**src/rtl/shadow_compare_if.sv**
```systemverilog
// Bus bundle for the shadow-tracer lock-step comparator.
// The tracer/CPU side uses the master view; the comparator uses the slave view.
interface shadow_compare_if #(
  parameter int W     = 32,
  parameter int TS_W  = 32,
  parameter int CNT_W = 16
);
  logic             arm;
  logic             stop_on_fail;
  logic [W-1:0]     model_vec;
  logic [W-1:0]     target_vec;
  logic [W-1:0]     cmp_mask;
  logic             match;
  logic             fail;
  logic [CNT_W-1:0] mismatch_count;
  logic [TS_W-1:0]  cycle_count;
  logic [1:0]       state;
  logic             log_valid;
  logic             log_ready;
  logic [W-1:0]     log_diff;
  logic [TS_W-1:0]  log_ts;
  logic             log_overflow;

  modport master (
    output arm, stop_on_fail, model_vec, target_vec, cmp_mask, log_ready,
    input  match, fail, mismatch_count, cycle_count, state,
           log_valid, log_diff, log_ts, log_overflow
  );

  modport slave (
    input  arm, stop_on_fail, model_vec, target_vec, cmp_mask, log_ready,
    output match, fail, mismatch_count, cycle_count, state,
           log_valid, log_diff, log_ts, log_overflow
  );
endinterface

```
**src/rtl/shadow_compare.sv**
```systemverilog
// Lock-step comparator between the T80 shadow core and the real CPU pins.
// Aligns the model side by DELAY cycles, ignores a settle window after arm,
// keeps sticky/saturating mismatch statistics and logs every mismatch with
// its timestamp into a small show-ahead FIFO drained by the UART logic.
module shadow_compare #(
  parameter int W         = 32,
  parameter int DELAY     = 0,
  parameter int SETTLE    = 2,
  parameter int TS_W      = 32,
  parameter int CNT_W     = 16,
  parameter int LOG_DEPTH = 8
) (
  input logic             CLK_n,
  input logic             RESET,
  shadow_compare_if.slave bus
);

  localparam int AW = $clog2(LOG_DEPTH);
  localparam int SW = (SETTLE > 1) ? $clog2(SETTLE) : 1;

  typedef enum logic [1:0] {
    ST_IDLE   = 2'd0,
    ST_SETTLE = 2'd1,
    ST_RUN    = 2'd2,
    ST_STOP   = 2'd3
  } state_t;

  state_t           state_q, state_d;
  logic [SW-1:0]    settleCnt_q, settleCnt_d;
  logic             match_q, match_d;
  logic             fail_q, fail_d;
  logic [CNT_W-1:0] mismatchCnt_q, mismatchCnt_d;
  logic [TS_W-1:0]  cycleCnt_q, cycleCnt_d;
  logic             overflow_q, overflow_d;
  logic [AW:0]      wrPtr_q, rdPtr_q;

  logic [W-1:0]     modelDly, maskDly, diff;
  logic             hit, push, pushAccept, pop, clearLog, logValid, logFull;

  logic [W-1:0]     diffMem [LOG_DEPTH];
  logic [TS_W-1:0]  tsMem   [LOG_DEPTH];

  generate
    if (DELAY == 0) begin : gNoDelay
      assign modelDly = bus.model_vec;
      assign maskDly  = bus.cmp_mask;
    end else begin : gDelay
      logic [W-1:0] modelPipe_q [DELAY];
      logic [W-1:0] maskPipe_q  [DELAY];

      // Shift model vector and mask so they line up with the later pin sample
      always_ff @(posedge CLK_n) begin
        if (RESET) begin
          for (int i = 0; i < DELAY; i++) begin
            modelPipe_q[i] <= '0;
            maskPipe_q[i]  <= '0;
          end
        end else begin
          modelPipe_q[0] <= bus.model_vec;
          maskPipe_q[0]  <= bus.cmp_mask;
          for (int i = 1; i < DELAY; i++) begin
            modelPipe_q[i] <= modelPipe_q[i-1];
            maskPipe_q[i]  <= maskPipe_q[i-1];
          end
        end
      end

      assign modelDly = modelPipe_q[DELAY-1];
      assign maskDly  = maskPipe_q[DELAY-1];
    end
  endgenerate

  assign diff     = (modelDly ^ bus.target_vec) & maskDly;
  assign hit      = |diff;
  assign logValid = (wrPtr_q != rdPtr_q);
  assign logFull  = (wrPtr_q[AW] != rdPtr_q[AW]) &&
                    (wrPtr_q[AW-1:0] == rdPtr_q[AW-1:0]);
  assign pop      = logValid && bus.log_ready;

  // Next-state, statistics and log-push decisions; arm overrides everything
  always_comb begin
    state_d       = state_q;
    settleCnt_d   = settleCnt_q;
    match_d       = match_q;
    fail_d        = fail_q;
    mismatchCnt_d = mismatchCnt_q;
    cycleCnt_d    = cycleCnt_q;
    overflow_d    = overflow_q;
    push          = 1'b0;
    clearLog      = 1'b0;

    if (bus.arm) begin
      state_d       = ST_SETTLE;
      settleCnt_d   = '0;
      match_d       = 1'b1;
      fail_d        = 1'b0;
      mismatchCnt_d = '0;
      cycleCnt_d    = '0;
      overflow_d    = 1'b0;
      clearLog      = 1'b1;
    end else begin
      case (state_q)
        ST_IDLE: begin
          match_d = 1'b1;
        end
        ST_SETTLE: begin
          match_d    = 1'b1;
          cycleCnt_d = cycleCnt_q + 1'b1;
          if (settleCnt_q == SW'(SETTLE - 1)) state_d = ST_RUN;
          else                                settleCnt_d = settleCnt_q + 1'b1;
        end
        ST_RUN: begin
          cycleCnt_d = cycleCnt_q + 1'b1;
          match_d    = ~hit;
          if (hit) begin
            fail_d = 1'b1;
            push   = 1'b1;
            if (mismatchCnt_q != '1) mismatchCnt_d = mismatchCnt_q + 1'b1;
            if (bus.stop_on_fail)    state_d = ST_STOP;
          end
        end
        default: begin
          match_d = 1'b0;
        end
      endcase
    end

    pushAccept = push && (!logFull || pop);
    if (push && logFull && !pop) overflow_d = 1'b1;
  end

  // State and statistics registers
  always_ff @(posedge CLK_n) begin
    if (RESET) begin
      state_q       <= ST_IDLE;
      settleCnt_q   <= '0;
      match_q       <= 1'b1;
      fail_q        <= 1'b0;
      mismatchCnt_q <= '0;
      cycleCnt_q    <= '0;
      overflow_q    <= 1'b0;
    end else begin
      state_q       <= state_d;
      settleCnt_q   <= settleCnt_d;
      match_q       <= match_d;
      fail_q        <= fail_d;
      mismatchCnt_q <= mismatchCnt_d;
      cycleCnt_q    <= cycleCnt_d;
      overflow_q    <= overflow_d;
    end
  end

  // Log FIFO pointers; one extra bit distinguishes full from empty
  always_ff @(posedge CLK_n) begin
    if (RESET || clearLog) begin
      wrPtr_q <= '0;
      rdPtr_q <= '0;
    end else begin
      if (pop)        rdPtr_q <= rdPtr_q + 1'b1;
      if (pushAccept) wrPtr_q <= wrPtr_q + 1'b1;
    end
  end

  // Log storage; contents are only meaningful between the pointers
  always_ff @(posedge CLK_n) begin
    if (pushAccept) begin
      diffMem[wrPtr_q[AW-1:0]] <= diff;
      tsMem[wrPtr_q[AW-1:0]]   <= cycleCnt_q;
    end
  end

  assign bus.match          = match_q;
  assign bus.fail           = fail_q;
  assign bus.mismatch_count = mismatchCnt_q;
  assign bus.cycle_count    = cycleCnt_q;
  assign bus.state          = state_q;
  assign bus.log_valid      = logValid;
  assign bus.log_overflow   = overflow_q;
  assign bus.log_diff       = logValid ? diffMem[rdPtr_q[AW-1:0]] : '0;
  assign bus.log_ts         = logValid ? tsMem[rdPtr_q[AW-1:0]]   : '0;

endmodule
```
**src/flat_wrapper.sv**
```systemverilog
// flat-port wrapper written by rule: the top's interface ports become plain ports
module shadow_compare_flat 
#(
  parameter int W         = 32,
  parameter int DELAY     = 0,
  parameter int SETTLE    = 2,
  parameter int TS_W      = 32,
  parameter int CNT_W     = 16,
  parameter int LOG_DEPTH = 8
)
  (CLK_n, RESET, bus_arm, bus_stop_on_fail, bus_model_vec, bus_target_vec, bus_cmp_mask, bus_log_ready, bus_match, bus_fail, bus_mismatch_count, bus_cycle_count, bus_state, bus_log_valid, bus_log_diff, bus_log_ts, bus_log_overflow);
  shadow_compare_if #(.W(W), .TS_W(TS_W), .CNT_W(CNT_W)) bus_i ();
  input logic CLK_n;
  input logic RESET;
  input wire logic [$bits(bus_i.arm)-1:0] bus_arm;
  input wire logic [$bits(bus_i.stop_on_fail)-1:0] bus_stop_on_fail;
  input wire logic [$bits(bus_i.model_vec)-1:0] bus_model_vec;
  input wire logic [$bits(bus_i.target_vec)-1:0] bus_target_vec;
  input wire logic [$bits(bus_i.cmp_mask)-1:0] bus_cmp_mask;
  input wire logic [$bits(bus_i.log_ready)-1:0] bus_log_ready;
  output wire logic [$bits(bus_i.match)-1:0] bus_match;
  output wire logic [$bits(bus_i.fail)-1:0] bus_fail;
  output wire logic [$bits(bus_i.mismatch_count)-1:0] bus_mismatch_count;
  output wire logic [$bits(bus_i.cycle_count)-1:0] bus_cycle_count;
  output wire logic [$bits(bus_i.state)-1:0] bus_state;
  output wire logic [$bits(bus_i.log_valid)-1:0] bus_log_valid;
  output wire logic [$bits(bus_i.log_diff)-1:0] bus_log_diff;
  output wire logic [$bits(bus_i.log_ts)-1:0] bus_log_ts;
  output wire logic [$bits(bus_i.log_overflow)-1:0] bus_log_overflow;
  assign bus_i.arm = bus_arm;
  assign bus_i.stop_on_fail = bus_stop_on_fail;
  assign bus_i.model_vec = bus_model_vec;
  assign bus_i.target_vec = bus_target_vec;
  assign bus_i.cmp_mask = bus_cmp_mask;
  assign bus_i.log_ready = bus_log_ready;
  assign bus_match = bus_i.match;
  assign bus_fail = bus_i.fail;
  assign bus_mismatch_count = bus_i.mismatch_count;
  assign bus_cycle_count = bus_i.cycle_count;
  assign bus_state = bus_i.state;
  assign bus_log_valid = bus_i.log_valid;
  assign bus_log_diff = bus_i.log_diff;
  assign bus_log_ts = bus_i.log_ts;
  assign bus_log_overflow = bus_i.log_overflow;
  shadow_compare #(.W(W), .DELAY(DELAY), .SETTLE(SETTLE), .TS_W(TS_W), .CNT_W(CNT_W), .LOG_DEPTH(LOG_DEPTH)) u_core (.CLK_n(CLK_n), .RESET(RESET), .bus(bus_i));
endmodule
```
**config.mk**
```make
export PLATFORM = ihp-sg13g2
export DESIGN_NAME = shadow_compare_flat
export DESIGN_NICKNAME = d
export VERILOG_FILES = /design/src/rtl/shadow_compare_if.sv /design/src/rtl/shadow_compare.sv /design/src/flat_wrapper.sv
export SDC_FILE = /design/constraint.sdc
export NUM_CORES = 1
export LEC_CHECK = 0
export BUFFER_PORTS_ARGS = -buffer_cell sg13g2_buf_4
export CAP_MARGIN = 20
export CORE_MARGIN = 35
export CORE_UTILIZATION = 30
export CTS_CLUSTER_SIZE = 7
export DETAILED_ROUTE_END_ITERATION = 8
export PLACE_DENSITY = 0.45
export SYNTH_ARGS = -nofsm -noshare
export SYNTH_HDL_FRONTEND = slang
export SYNTH_SLANG_ARGS = --single-unit
export TNS_END_PERCENT = 30
```
**constraint.sdc**
```tcl
create_clock -name CLK_n -period 4.4 [get_ports CLK_n]
set_clock_uncertainty 0.1 [all_clocks]
set_input_delay 0.22 -clock CLK_n [delete_from_list [all_inputs] [get_ports CLK_n]]
set_output_delay 0.22 -clock CLK_n [all_outputs]
set_load 0.1 [all_outputs]
```
# --- After elaboration in Yosys (flattened, before gate mapping) ---
# Memory sizes are Yosys's and may differ from the RTL's. A register that Yosys moved wholly into a read port is not among the register bits.
# Index checks and enable logic that the tools add are counted.
totals:
  inputBits: 101
  output_inout_bits: 118
  mem_count: 2
  ram_bits: 512
  reg_bits: 62
memory_table:
  columns: ["memory", "depth", "width", "read_ports", "rd_ports_with_merged_regs", "write_ports", "line_no", "text"]
  rows:
  - ["u_core.diffMem", 8, 32, 1, 1, 1, "shadow_compare.sv:40", "logic [W-1:0] diffMem [LOG_DEPTH];"]
  - ["u_core.tsMem", 8, 32, 1, 1, 1, "shadow_compare.sv:41", "logic [TS_W-1:0] tsMem [LOG_DEPTH];"]
op_classes:
  n_addsub: 5
  n_reduce_logical: 21
  mux: 21
  bitwise_logic: 3
  eq_ne: 12
op_table:
  columns: ["op", "n"]
  rows:
  - ["$mux 32", 2]
  - ["$add 32x1->32 const B", 1]
  - ["$and 32x32->32", 1]
  - ["$reduce_or 32->1", 1]
  - ["$xor 32x32->32", 1]
  - ["$add 16x1->16 const B", 1]
  - ["$ne 16x16->1 const B", 1]
  - ["$mux 3", 4]
  - ["$mux 1", 10]
  - ["$add 4x1->4 const B", 2]
  - ["$reduce_and 4->1", 2]
  - ["$mux 2", 3]
  - ["$ne 3x2->1 const B", 2]
  - ["$reduce_or 2->1", 3]
  - ["$logic_and 1x1->1", 5]
  - ["$ne 2x1->1 const B", 2]
  - ["$ne 4x4->1", 1]
  - ["$pmux 2 s2", 1]
  - ["$reduce_bool 2->1", 2]
  - ["$eq 3x3->1", 1]
  - ["$ne 3x3->1 const B", 1]
  - ["$reduce_and 3->1", 1]
  - ["$reduce_bool 3->1", 1]
  - ["$eq 2x1->1 const B", 1]
  - ["other kinds (10)", 12]

# --- Depth between registers and ports, before layout ---
# Gate-level depths: netlist of run 1.
logic_depth:
  depth_word: 9
  depth_mapped: 11

# --- Worst setup path after synthesis of run 1 ---
# Ideal clock, no wire load.
synth_path:
  kind: "register to output"
  from: "register (tool-made name)"
  to: "output port bus_log_diff[11]"
  path_buffers: 3
  slack_ns: 2.362
  arrival_time_ns: 1.718
  path_stages_with_launch: 7
  path_cell_list: "dfrbpq_1 -> buf_1 -> buf_1 -> buf_2 -> mux4_1 -> a21oi_1 -> nor2_1"
synth_lines:
  columns: ["element", "line_no", "text"]
  rows:
  - ["to (decl)", "flat_wrapper.sv:27", "output wire logic [$bits(bus_i.log_diff)-1:0] bus_log_diff;"]

# --- Worst setup path in the final report of run 1 ---
layout_path:
  from: "input port bus_model_vec[3]"
  to: "register u_core.state_q[0], in the netlist u_core.bus.state[0]"
layout_via:
  elab_chain_cells: 5
layout_rtl:
  columns: ["element", "line_no", "text"]
  rows:
  - ["from (decl)", "flat_wrapper.sv:17", "input wire logic [$bits(bus_i.model_vec)-1:0] bus_model_vec;"]
  - ["$xor 32x32->32", "shadow_compare.sv:73", "assign diff = (modelDly ^ bus.target_vec) & maskDly;"]
  - ["$and 32x32->32", "shadow_compare.sv:73", null]
  - ["$reduce_or 32->1", "shadow_compare.sv:74", "assign hit = |diff;"]
  - ["$ne 3x2->1 (no line)", null, null]
  - ["$reduce_and 4->1 (no line)", null, null]
  - ["to (signal assigned)", "shadow_compare.sv:143", "state_q <= state_d;"]
  - ["to (decl)", "shadow_compare.sv:28", "state_t state_q, state_d;"]
# No other way between the ends.
# A chain may end at the register's enable or synchronous reset.

==> results.cfg, run 1 <==
[run_status]
outcome = complete, but fails checks
violations = max-fanout violations

[routing]
wl_metal3_mm = 51.3
wl_metal2_mm = 54.7
totalWireLength_mm = 107
wl_per_cell_um = 37.2
ant_nets = 0
wl_metal4_um = 714
drtIter0Drc = 573
firstDrtPassIters = 4
vias = 16500
routed_via_density = 5.74
drc = 0

[timing]
tightest_slew_ps = 1080
rsz0062_at_grt = no
drv_fanout = 1
fin_ws_ps = 1290
drv_slew = 0
period_needed_ps = 3110
relSlewSlack = 0.571
fmax_ghz = 0.322
setup_viol = 0
hold_violations = 0
period_share = 0.706
tns_ps = 0

[logic_synthesis]
avgSynthCellArea_um2 = 25.4
muxShareOfSynthArea = 0.282
synth-xor-area-share = 0.0207
yosysUniqueCellTypes = 35
syn_area_mm2 = 0.0504
ys.warnings.count = 1
ys_seq_area_frac = 0.560
synthSimpleGateAreaFrac = 0.0609
netlist_instances = 1982
synth_compound_area_frac = 0.0225
synth-seq-cells = 577
synth_comb_area_leader = multiplexers
synth-main-ff-cell = dfrbpq_1

[clocking]
cts_root_buf = buf_16
cts.sinks = 577
holdBufCountCts = 2
h-tree-depth = 4
cts_buffers = 100
clock_latency_ps = 350
cts_tree = done
cts_buffer_depth = 3
ctsResizeCount = 0
path_clk_slew_ps = 20
cts_setup_buffers = 0

[layout]
final_nets = 2959
drive_above_1_share = 0.122
layout_common_cells = dfrbpq_1, tiehi, mux2_1
post-route-util = 0.372
diodes = 0
area_growth_pct = 22.4

[worst_hold_path]
hold_path_depth = 4
holdPathEnd = u_core.rdPtr_q[1]
hp-class = input port to register
hp-start = bus_log_ready

[worst_setup_path]
cp_common_cell = buf_1
rrSetupSlack_ps = 1460
critPathMaxFanout = 8
crit_chain = buf_4 -> xor2_1 -> a22oi_1 -> nand4_1 -> nor4_1 -> buf_1 -> buf_1 -> buf_1 -> buf_1 -> nand2b_1 -> a221oi_1 -> dlygate4sd3_1
slowest_stage = nor4_1
worstRegToRegCells = 7
crit_arrival_ps = 3230
start_kind = input port
slowest_delay_ps = 680
criticalPathCategory = input port to register
critPathRequiredTime_ps = 4520
cp-end-kind = register
rr_endpoint = u_core.tsMem[0][8]
reg2reg_from = u_core.bus.state[1]

[placed_design]
dp_hpwl_mm = 81.5
gp_congestion = 0.553
preCtsSetupSlack_ps = 987
io_buffers = 218

[power_and_ir_drop]
p_leak_nw = 6910
power_density_mw_per_mm2 = 210
fin_total_pwr_mw = 13.0
vdd_drop_max_mv = 4.38

[floorplan]
core_region_area_mm2 = 0.166
die_h_um = 480
dieWidth_um = 480
rows = 107
initial_core_util = 0.304
dieArea_mm2 = 0.230
nWellTaps = 0
ios = 219

[global_routing]
grt_overflow_total = 0
grt_pass1_vias = 18600
grtUsageTotal = 0.0597
grt_max_degree = 17
antenna_found_initial = 0
grt_pass1_wl_mm = 156

[flow_run]
drv_cap = 0
-- layer usage --
metal   global-route usage  up-vias  share of wire
Metal1                   -     8864              -
Metal2               0.136     7524           0.51
Metal3               0.106       74           0.48
Metal4                   0        0         0.0067
Metal5                   0        -              0
-- synthesized netlist by cell type (21+ instances only) --
cell type / number / share of area
nand2_1: 21 / 0.0030
buf_8: 44 / 0.021
xor2_1: 58 / 0.017
and2_1: 42 / 0.0076
buf_1: 137 / 0.020
mux4_1: 128 / 0.097
nand3_1: 26 / 0.0047
mux2_1: 514 / 0.18
a21oi_1: 83 / 0.015
nor2b_1: 66 / 0.012
nor2_1: 111 / 0.016
dfrbpq_1: 577 / 0.56
-- critical path: cells and delay by family --
kind / cells / cell delay (ps)
xor+xnor: 1 / 110
compound gates: 2 / 380
simple gates: 3 / 1170
buf+inv: 6 / 1340
-- final cells by class --
cell class | count | area [um2]
inverters | 8 | 43.5
clock inverters | 1 | 10.9
clock buffers | 113 | 5130
tie cells | 577 | 4190
repair buffers | 419 | 4660
flip-flops and latches | 577 | 28300
multi-input cells | 1175 | 19500
fillers | 9983 | 104000
-- how the worst max path moves through the flow --
stage	start	endpoint	slack, ps	cells after the start
floorplan	register	bus_log_diff[11]	2360	6
detailed placement	bus_target_vec[3]	u_core.tsMem[0][7]	990	10
global route	bus_model_vec[16]	u_core.bus.state[0]	1070	12
CTS	bus_model_vec[3]	u_core.bus.state[0]	1240	12
global placement	bus_model_vec[16]	u_core.tsMem[0][8]	990	10
finish	bus_model_vec[3]	u_core.bus.state[0]	1290	12
-- where the power goes --
part / internal (mW) / switching, mW / total, mW
registers: 7.17 / 0.0174 / 7.19
logic: 0.131 / 0.178 / 0.309
clock network: 3.72 / 1.74 / 5.47
-- registers in the layout, summed over array words and instances (netlist names), named ones only --
name	count
u_core.bus.cycle_count	32
u_core.bus.fail	1
u_core.bus.log_overflow	1
u_core.bus.match	1
u_core.bus.mismatch_count	16
u_core.bus.state	2
u_core.diffMem	256
u_core.rdPtr_q	4
u_core.settleCnt_q	1
u_core.tsMem	256
u_core.wrPtr_q	4
-- logic make-up after synthesis --
| kind of cell | count (synthesis) |
|---|---|
| and+or+nand+nor | 340 |
| other | 1 |
| AOI/OAI and AO/OA | 121 |
| DFF | 577 |
| buffers and inverters | 229 |
| xor gates and xnor gates | 72 |
| muxes | 642 |
-- per-stage QoR --
stage               instances  hold slack, ps  area, um2
finish                   2870            85.0      61800
floorplan                2558             170      54600
CTS                      2870            20.1      61800
global route             2870            52.9      61800
detailed placement       2754             209      56600
global placement         2754             188      56600
Note: power is estimated with default switching activity, not from simulation.
==> inputs of run 2 (changes only) <==
--- a/config.mk
+++ b/config.mk
@@ -5,6 +5,7 @@
 export SDC_FILE = /design/constraint.sdc
 export NUM_CORES = 1
 export LEC_CHECK = 0
+export ABC_AREA = 1
 export BUFFER_PORTS_ARGS = -buffer_cell sg13g2_buf_4
 export CAP_MARGIN = 20
 export CORE_MARGIN = 35
==> constraint.sdc (replaced) <==
create_clock -name CLK_n -period 3.2 [get_ports CLK_n]
set_clock_uncertainty 0.1 [all_clocks]
set_input_delay 0.16 -clock CLK_n [delete_from_list [all_inputs] [get_ports CLK_n]]
set_output_delay 0.16 -clock CLK_n [all_outputs]
set_load 0.1 [all_outputs]
==> run 2 against run 1 <==
  * The flow still finishes with violations (max-fanout violations)
  * Utilization up 0.65 points
  * Area after synthesis up 7.4%
  * Non-clock buffer count is 292 higher
  * Critical path depth rose by 7
  * Largest cell class unchanged
  * Highest routed layer unchanged
==> results.cfg, run 2 <==
[power_and_ir_drop]
pwr-share-comb = 0.022
power_frac_clock = 0.425
power_density_mw_per_mm2 = 264
p_leak_nw = 7200
internal-power_mw = 15.1
p_switching_mw = 2.70
power_frac_seq = 0.553
switching_share = 0.152
vdd_drop_max_mv = 14.6

[placed_design]
dp_hpwl_mm = 107
io_buffers = 218
gp_congestion = 0.506
placedCellCount = 4530
preCtsSetupSlack_ps = 232

[routing]
wl_per_cell_um = 29.1
ant_nets = 0
drc = 0
totalWireLength_mm = 136
routed_via_density = 5.39
drtIter0Drc = 795
firstDrtPassIters = 4
vias = 25300

[logic_synthesis]
ys_top_cells_by_area = dfrbpq_1, nand2_1, o21ai_1
synth-seq-cells = 577
synth_most_common_cell = nand2_1
netlist.area_leader.share = 0.522
yosys.area.top_type = dfrbpq_1
syn_area_mm2 = 0.0541
yosysUniqueCellTypes = 32
ys.warnings.count = 1
netlist_instances = 3611
yosys-top-cells-count = nand2_1, dfrbpq_1, o21ai_1
synth-main-ff-cell = dfrbpq_1
ys_seq_area_frac = 0.522
avgSynthCellArea_um2 = 15.0

[floorplan]
initial_core_util = 0.304
rows = 111
dieArea_mm2 = 0.245
ios = 219
nWellTaps = 0
dieWidth_um = 495
die_h_um = 495
core_region_area_mm2 = 0.178

[layout]
area_growth_pct = 24.6
layout_common_cells = nand2_1, dfrbpq_1, tiehi
final_cells = 4690
final_common_cell = nand2_1
final_nets = 4779
drive_above_1_share = 0.0868
post-route-util = 0.379
fillers = 11600
multi_input_area_mm2 = 0.0213
register_area_mm2 = 0.0283
diodes = 0

[worst_setup_path]
crit_arrival_ps = 3100
worstRegToRegCells = 11
crit_chain = dlygate4sd3_1 -> buf_4 -> nand2_1 -> nand2_1 -> dlygate4sd3_1 -> nor2_2 -> inv_1 -> nand2_1 -> nor3_1 -> nand2_1 -> nor2_1 -> nand2_1 -> nand3_1 -> nor2_1 -> nand2_1 -> buf_2 -> buf_2 -> nand2_1 -> nand2_1
critPathRequiredTime_ps = 3330
slowest_stage = nand2_1
start_kind = input port
cp-end-kind = register
cp_common_cell = nand2_1
criticalPathCategory = input port to register
slowest_delay_ps = 470
critPathMaxFanout = 8

[timing]
period_needed_ps = 2970
hold_slack_ps = 77.7
tns_ps = 0
hold_violations = 0
drv_fanout = 1
fin_ws_ps = 227
setup_viol = 0
fmax_ghz = 0.336
relSlewSlack = 0.746
drv_slew = 0
tightest_slew_ps = 636
period_share = 0.929
rsz0062_at_grt = no

[global_routing]
grt_pass1_vias = 26400
grtUsageTotal = 0.0711
grt_overflow_total = 0
grt_max_degree = 17
antenna_found_initial = 1
grt_pass1_wl_mm = 200

[clocking]
cts_tree = done
cts_root_buf = buf_16
cts.sinks = 577
path_clk_slew_ps = 20
clock_latency_ps = 350
cts_setup_buffers = 0
cts_buffer_depth = 3
cts_buffers = 100
h-tree-depth = 4

[worst_hold_path]
hp-class = input port to register
hold_path_depth = 5

[flow_run]
drv_cap = 0

[run_status]
violations = max-fanout violations
outcome = complete, but fails checks
run 2: cell count changes in the layout (fill, tap and decap cells not counted), moves of 58 or more:
cell and delta:
o21ai_1 +433, buf_1 +210, a21oi_1 +145, nor2_1 +65, nand2b_1 +65, mux4_1 -128
nand2_1 +951, inv_1 +217, mux2_1 -450, nor2b_1 -58, nand3_1 +322
run 2: critical path: cells and delay by family:
kind,cells,cell delay [ps]
and+or+nand+nor,13,1570
buffers and inverters,6,1360
run 2: logic make-up (layout without fill, tap and decap cells):
logic type      count (synthesis)  count (layout)  share of synthesized area
compound gates                746             746                      0.127
xor+xnor                       10              10                    0.00268
buf+inv                       557            1060                     0.0853
flops                         577             577                      0.522
mux                            64              64                     0.0214
other cells                     1             577                   0.000134
simple gates                 1656            1656                      0.241
run 2: through the flow:
| step | instance area [um2] | power (mW) |
|---|---|---|
| after floorplan | 58300 | 10.1 |
| after global placement | 61600 | 10.3 |
| after detailed placement | 61600 | 10.3 |
| after CTS | 67500 | 17.9 |
| after global routing | 67500 | 18.2 |
| final | 67500 | 17.8 |
run 2: layer usage:
| layer | vias to the layer above | routed length [um] | share of wire | global-route usage |
|---|---|---|---|---|
| Metal3 | 190 | 63600 | 0.47 | 0.122 |
| Metal2 | 11200 | 71400 | 0.52 | 0.166 |
| Metal1 | 13800 | - | - | - |
| Metal5 | - | 0 | 0 | 0 |
| Metal4 | 0 | 1470 | 0.011 | 0 |
run 2: power groups by stage:
stage               Combinational (mW)  Clock [mW]  Sequential (mW)
finish                           0.394        7.57             9.85
global route                     0.446        7.96             9.84
CTS                              0.392        7.68             9.84
detailed placement               0.350           0             9.92
global placement                 0.349           0             9.92
floorplan                        0.205           0             9.92
run 2: cell type report:
class	instances	share of cell area
Timing Repair Buffer	711	0.109
Clock buffer	113	0.0760
Inverter	235	0.0193
Clock inverter	1	0.000161
Sequential cell	577	0.419
Tie cell	577	0.0621
Multi-Input combinational cell	2476	0.315
run 2: worst paths after layout:
check / from / end / slack (ps)
worst max-delay path: bus_target_vec[20] / u_core.tsMem[6][20] / 230
worst min-delay path: bus_model_vec[20] / u_core.diffMem[7][20] / 80
worst max register to register: u_core.wrPtr_q[1] / u_core.tsMem[6][20] / 700
worst min register to register: u_core.settleCnt_q / u_core.settleCnt_q / 180
run 2: timing repair:
item / CTS / global route
hold buffers: 46 / 0
setup endpoints to repair: 0 / 24
resized for setup: 0 / 2
hold endpoints to repair: 77 / 0
